File: config.mk
export PLATFORM = ihp-sg13g2
export DESIGN_NAME = display_scan_driver_flat
export DESIGN_NICKNAME = d
export VERILOG_FILES = /design/src/rtl/display_scan_driver_if.sv /design/src/rtl/display_scan_driver.sv /design/src/flat_wrapper.sv
export SDC_FILE = /design/constraint.sdc
export NUM_CORES = 1
export LEC_CHECK = 0
export BUFFER_PORTS_ARGS = -buffer_cell sg13g2_buf_2
export CAP_MARGIN = 20
export CORE_MARGIN = 24
export CORE_UTILIZATION = 40
export CTS_CLUSTER_SIZE = 5
export DETAILED_ROUTE_END_ITERATION = 8
export PLACE_DENSITY_LB_ADDON = 0.3
export SYNTH_ARGS = -nofsm -noshare
export SYNTH_HDL_FRONTEND = slang
export SYNTH_SLANG_ARGS = --single-unit
File: constraint.sdc
create_clock -name clk -period 4.5 [get_ports clk]
set_clock_uncertainty 0.1 [all_clocks]
set_input_delay 0.9 -clock clk [delete_from_list [all_inputs] [get_ports clk]]
set_output_delay 0.9 -clock clk [all_outputs]
set_load 0.01 [all_outputs]
File: src/rtl/display_scan_driver_if.sv
// Bus bundle between a display controller and the seven-segment scan driver.
// The master drives the value to show, the driver reports scan position and segments.
interface display_scan_driver_if;
    logic [31:0] value;
    logic        load;
    logic        blank_lz;
    logic        busy;
    logic [2:0]  digit_sel;
    logic [6:0]  seg;
    logic        frame_done;

    modport master (
        output value,
        output load,
        output blank_lz,
        input  busy,
        input  digit_sel,
        input  seg,
        input  frame_done
    );

    modport slave (
        input  value,
        input  load,
        input  blank_lz,
        output busy,
        output digit_sel,
        output seg,
        output frame_done
    );
endinterface

File: src/rtl/display_scan_driver.sv
// Time-multiplexed 8-digit seven-segment scanner with a frame-stable shadow register.
// New values are committed only at the digit-7 -> digit-0 wrap, so a frame never tears.
module display_scan_driver #(
    parameter int REFRESH_DIV = 100_000
) (
    input  logic                  clk,
    input  logic                  rst_n,
    display_scan_driver_if.slave  bus
);
    localparam int PW = (REFRESH_DIV > 2) ? $clog2(REFRESH_DIV) : 1;
    localparam logic [PW-1:0] PCNT_LAST = PW'(REFRESH_DIV - 1);

    logic [PW-1:0] pcnt_reg, pcnt_next;
    logic [2:0]    digit_sel_reg, digit_sel_next;
    logic [31:0]   shadow_reg, shadow_next;
    logic [31:0]   pend_val_reg, pend_val_next;
    logic          pending_reg, pending_next;
    logic          frame_done_reg, frame_done_next;
    logic          blank_lz_reg;

    logic          tick;
    logic          wrap;
    logic [7:0]    upper_zero;
    logic [3:0]    nibble;
    logic          blank_digit;
    logic [6:0]    font;

    assign tick = (pcnt_reg == PCNT_LAST);
    assign wrap = tick && (digit_sel_reg == 3'd7);

    always_comb begin
        pcnt_next       = tick ? '0 : pcnt_reg + PW'(1);
        digit_sel_next  = tick ? digit_sel_reg + 3'd1 : digit_sel_reg;
        frame_done_next = wrap;
        shadow_next     = shadow_reg;
        pend_val_next   = pend_val_reg;
        pending_next    = pending_reg;
        if (wrap) begin
            // A load on the wrap cycle goes straight into the new frame.
            pending_next = 1'b0;
            if (bus.load)
                shadow_next = bus.value;
            else if (pending_reg)
                shadow_next = pend_val_reg;
        end else if (bus.load) begin
            pend_val_next = bus.value;
            pending_next  = 1'b1;
        end
    end

    always_ff @(posedge clk or negedge rst_n) begin
        if (!rst_n) begin
            pcnt_reg       <= '0;
            digit_sel_reg  <= 3'd0;
            shadow_reg     <= 32'd0;
            pend_val_reg   <= 32'd0;
            pending_reg    <= 1'b0;
            frame_done_reg <= 1'b0;
            blank_lz_reg   <= 1'b0;
        end else begin
            pcnt_reg       <= pcnt_next;
            digit_sel_reg  <= digit_sel_next;
            shadow_reg     <= shadow_next;
            pend_val_reg   <= pend_val_next;
            pending_reg    <= pending_next;
            frame_done_reg <= frame_done_next;
            // Registered so seg has no combinational path from any input.
            blank_lz_reg   <= bus.blank_lz;
        end
    end

    // upper_zero[i]: shadow nibbles i..7 are all zero.
    generate
        for (genvar gi = 0; gi < 8; gi++) begin : g_lz
            assign upper_zero[gi] = (shadow_reg[31:4*gi] == '0);
        end
    endgenerate

    assign nibble      = shadow_reg[{digit_sel_reg, 2'b00} +: 4];
    assign blank_digit = blank_lz_reg && (digit_sel_reg != 3'd0) && upper_zero[digit_sel_reg];

    always_comb begin
        font = 7'b1111111;
        case (nibble)
            4'h0: font = 7'b1000000;
            4'h1: font = 7'b1111001;
            4'h2: font = 7'b0100100;
            4'h3: font = 7'b0110000;
            4'h4: font = 7'b0011001;
            4'h5: font = 7'b0010010;
            4'h6: font = 7'b0000010;
            4'h7: font = 7'b1111000;
            4'h8: font = 7'b0000000;
            4'h9: font = 7'b0010000;
            4'hA: font = 7'b0001000;
            4'hB: font = 7'b0000011;
            4'hC: font = 7'b1000110;
            4'hD: font = 7'b0100001;
            4'hE: font = 7'b0000110;
            4'hF: font = 7'b0001110;
            default: font = 7'b1111111;
        endcase
    end

    assign bus.seg        = blank_digit ? 7'b1111111 : font;
    assign bus.digit_sel  = digit_sel_reg;
    assign bus.busy       = pending_reg;
    assign bus.frame_done = frame_done_reg;
endmodule

File: src/flat_wrapper.sv
// flat-port wrapper written by rule: the top's interface ports become plain ports
module display_scan_driver_flat 
#(
    parameter int REFRESH_DIV = 100_000
)
  (clk, rst_n, bus_value, bus_load, bus_blank_lz, bus_busy, bus_digit_sel, bus_seg, bus_frame_done);
  display_scan_driver_if bus_i ();
  input  logic clk;
  input  logic rst_n;
  input wire logic [$bits(bus_i.value)-1:0] bus_value;
  input wire logic [$bits(bus_i.load)-1:0] bus_load;
  input wire logic [$bits(bus_i.blank_lz)-1:0] bus_blank_lz;
  output wire logic [$bits(bus_i.busy)-1:0] bus_busy;
  output wire logic [$bits(bus_i.digit_sel)-1:0] bus_digit_sel;
  output wire logic [$bits(bus_i.seg)-1:0] bus_seg;
  output wire logic [$bits(bus_i.frame_done)-1:0] bus_frame_done;
  assign bus_i.value = bus_value;
  assign bus_i.load = bus_load;
  assign bus_i.blank_lz = bus_blank_lz;
  assign bus_busy = bus_i.busy;
  assign bus_digit_sel = bus_i.digit_sel;
  assign bus_seg = bus_i.seg;
  assign bus_frame_done = bus_i.frame_done;
  display_scan_driver #(.REFRESH_DIV(REFRESH_DIV)) u_core (.clk(clk), .rst_n(rst_n), .bus(bus_i));
endmodule
==> reports/metrics.cfg <==
[flow_run]
max_cap_viol_count = 0

[timing]
setup-tns-final_ps = 0
setup_slack_ps = 1570
fin_crit_ps = 2930
worstMarginPinSlew_ps = 381
relSlewSlack = 0.848
rsz0062_at_grt = false
drv_fanout = 1
period_share = 0.652
finalHoldViolations = 0
finalSetupViolations = 0
drv_slew = 0
fmax_mhz = 341
hold_ws_ps = 180

[place]
placedInstanceArea_sq_um = 8290
gp_congestion = 0.493
portBuffers = 47
place_inst = 478
hpwl_microns = 10400
dpl_worst_slack_ps = 1900

[finish]
n_antenna_cell = 0
area_growth_pct = 14.7
seq_area_sq_um = 4260
layout.nets = 533
final_cells = 504
fin_area_sq_um = 9090
multiInputGateArea_sq_um = 3300
drive_gt1_frac = 0.141
fill_cells = 1107
final_util = 0.475

[die]
die_y_microns = 189
start_util = 0.414
die_w_microns = 189
dieArea_sq_um = 35600
tapCellCount = 0
coreArea_sq_um = 19100
io_pins = 48
rows = 36

[clocking]
hold_buffers = 0
clock_path_buffers = 2
cts_htree_levels = 4
clk_pin_slew_ps = 30
cts.repair.resized = 0
cts_buffers = 17
cts_root_buf = buf_8
post-cts-setup-buffer-count = 0
clock_latency_ps = 300
cts_tree = done
cts_sinks = 87

[logic_synthesis]
synth-seq-cells = 87
syn_area_sq_um = 7930
syn_area_per_cell_sq_um = 19.0
syn-instance-count = 418
syn_nets = 454
ys_seq_area_frac = 0.538
ys_types = 32
ys_warn_count = 1

[global_routing]
grt_pass1_wl_microns = 21300
grt_max_degree = 17
globalRouteTotalUtil = 0.0524
first_global_vias = 3435
metal2_usage = 0.122
antenna_found_initial = 0
grt.overflow.total = 0
top_usage_layer = Metal2
use_metal3 = 0.0907
metal4_usage = 0

[critical_path]
worstReg2RegStart = u_core.pcnt_reg[0]
crit_fanout = 8
critPathLaunch = u_core.bus.digit_sel[2]
cp_slowest_cell = dfrbpq_1
startpoint_type = flop
cp.required_ps = 3500
crit_buf_inv = 4
crit_top_cell = buf_1
worstPathCellList = buf_1, buf_1, mux2_1, nor2_1, nor4_2, buf_1, nor2_1, o21ai_1, nand4_1, buf_2
crit_arrival_ps = 1930
critPathMaxStageDelay_ps = 220
cp_top_family = buffers and inverters
cp-end-kind = output pin
crit_type = flop to output pin

[power]
totalPowerFinal_mw = 1.93
p_comb_frac = 0.041
sw_frac_of_total = 0.148
pwr-share-clk = 0.403
power_density_nw_per_um2 = 213
switching_power_mw = 0.285
ir_drop_v = 0.00162
power_leakage_nw = 683
p_seq_frac = 0.556
cell_internal_pwr_mw = 1.65

[route]
dr.pass1.iters = 4
drt-vias-per-instance = 6.26
drtAntennaViolNets = 0
num_vias = 3155
drc = 0
wire_per_inst_microns = 26.3
wl_microns = 13300
drt_iter0_drc = 109

[min_path]
min_from = u_core.pcnt_reg[3]
hp-class = flop to flop

[status]
status = complete, but fails checks
violations = max-fanout violations

## worst paths after layout
| check | depth (start not counted) | endpoint | slack, ps |
|---|---|---|---|
| setup reg to reg | 8 | u_core.pend_val_reg[0] | 2170 |
| min in group asynchronous | 1 | u_core.pend_val_reg[11] | 710 |
| max in group asynchronous | 6 | u_core.pend_val_reg[21] | 2420 |
| hold reg to reg | 1 | u_core.pcnt_reg[3] | 180 |
| hold / removal | 1 | u_core.pcnt_reg[3] | 180 |
| setup / recovery | 10 | bus_seg[0] | 1570 |
## cells in the mapped netlist
master / instances / area share
dfrbpq_1: 87 / 0.54
nand2_1: 48 / 0.044
o21ai_1: 40 / 0.046
mux2_1: 39 / 0.089
a21oi_1: 35 / 0.040
nor2b_1: 34 / 0.039
nor2_1: 22 / 0.020
buf_1: 19 / 0.017
nand3_1: 11 / 0.013
xor2_1: 10 / 0.018
nor4_1: 9 / 0.012
xnor2_1: 8 / 0.015
nand2b_1: 7 / 0.0080
nor3_1: 6 / 0.0069
and2_1: 5 / 0.0057
buf_2: 4 / 0.0046
mux4_1: 4 / 0.019
nand4_1: 4 / 0.0055
a21o_1: 3 / 0.0048
buf_16: 3 / 0.017
or2_1: 3 / 0.0034
and4_1: 2 / 0.0037
buf_8: 2 / 0.0060
inv_1: 2 / 0.0014
mux2_2: 2 / 0.0050
nor4_2: 2 / 0.0055
or4_1: 2 / 0.0037
a22oi_1: 1 / 0.0014
and3_2: 1 / 0.0016
nand2b_2: 1 / 0.0018
nand3b_1: 1 / 0.0016
or4_2: 1 / 0.0021
## per-layer routing
layer / up-vias / share of wire / wire length [microns]
Metal1: 1683 / - / -
Metal2: 1453 / 0.52 / 6920
Metal3: 19 / 0.47 / 6270
Metal4: 0 / 0.0059 / 78
Metal5: - / 0 / 0
## logic make-up (layout without fill, tap and decap cells)
group                  after synthesis  in the layout  synth area share
XOR/XNOR                            18             18            0.0330
buffers and inverters               30            116            0.0465
AO/OA/AOI/OAI                       79             79            0.0920
AND/OR/NAND/NOR                    159            159             0.177
flip-flops                          87             87             0.538
multiplexers                        45             45             0.114
## power by group through the flow
stage | logic, mW | clock network (mW) | registers [mW]
after global routing | 0.0885 | 0.827 | 1.08
after floorplan | 0.0525 | 0 | 1.08
after global placement | 0.0788 | 0 | 1.08
after CTS | 0.0806 | 0.792 | 1.07
final | 0.0795 | 0.779 | 1.07
after detailed placement | 0.0800 | 0 | 1.08
## worst reg2reg max path, stage by stage, from the launching register on
cell	delay [ps]
dfrbpq_1	220
and4_1	250
nand3_1	150
nor4_2	360
and3_2	250
nand2b_2	120
buf_1	250
buf_1	280
mux2_2	230
## placed cells by master, fill, tap and decap left out
| cell type | netlist | routed |
|---|---|---|
| nand2_1 | 48 | 48 |
| xor2_1 | 10 | 10 |
| and2_1 | 5 | 5 |
| buf_8 | 2 | 1 |
| a21oi_1 | 35 | 35 |
| a21o_1 | 3 | 3 |
| o21ai_1 | 40 | 40 |
| buf_2 | 4 | 47 |
| and3_2 | 1 | 1 |
| nand2b_1 | 7 | 7 |
| nand3b_1 | 1 | 1 |
| xnor2_1 | 8 | 8 |
| nand2b_2 | 1 | 1 |
| or2_1 | 3 | 3 |
| mux2_1 | 39 | 39 |
| or4_2 | 1 | 1 |
| mux4_1 | 4 | 4 |
| nand4_1 | 4 | 4 |
| buf_1 | 19 | 41 |
| nor3_1 | 6 | 6 |
| nor4_2 | 2 | 2 |
| and4_1 | 2 | 2 |
| dfrbpq_1 | 87 | 87 |
| inv_1 | 2 | 11 |
| nor4_1 | 9 | 9 |
| or4_1 | 2 | 2 |
| nor2b_1 | 34 | 34 |
| a22oi_1 | 1 | 1 |
| nor2_1 | 22 | 22 |
| nand3_1 | 11 | 11 |
| mux2_2 | 2 | 2 |
| buf_16 | 3 | 16 |
## layout make-up
| cell class | instances | share of cell area |
|---|---|---|
| clock buffers | 17 | 0.0824 |
| clock inverters | 9 | 0.00539 |
| inverters | 2 | 0.00120 |
| multi-input cells | 301 | 0.363 |
| flip-flops and latches | 87 | 0.469 |
| repair buffers | 88 | 0.0796 |
Note: power is estimated with default switching activity, not from simulation.
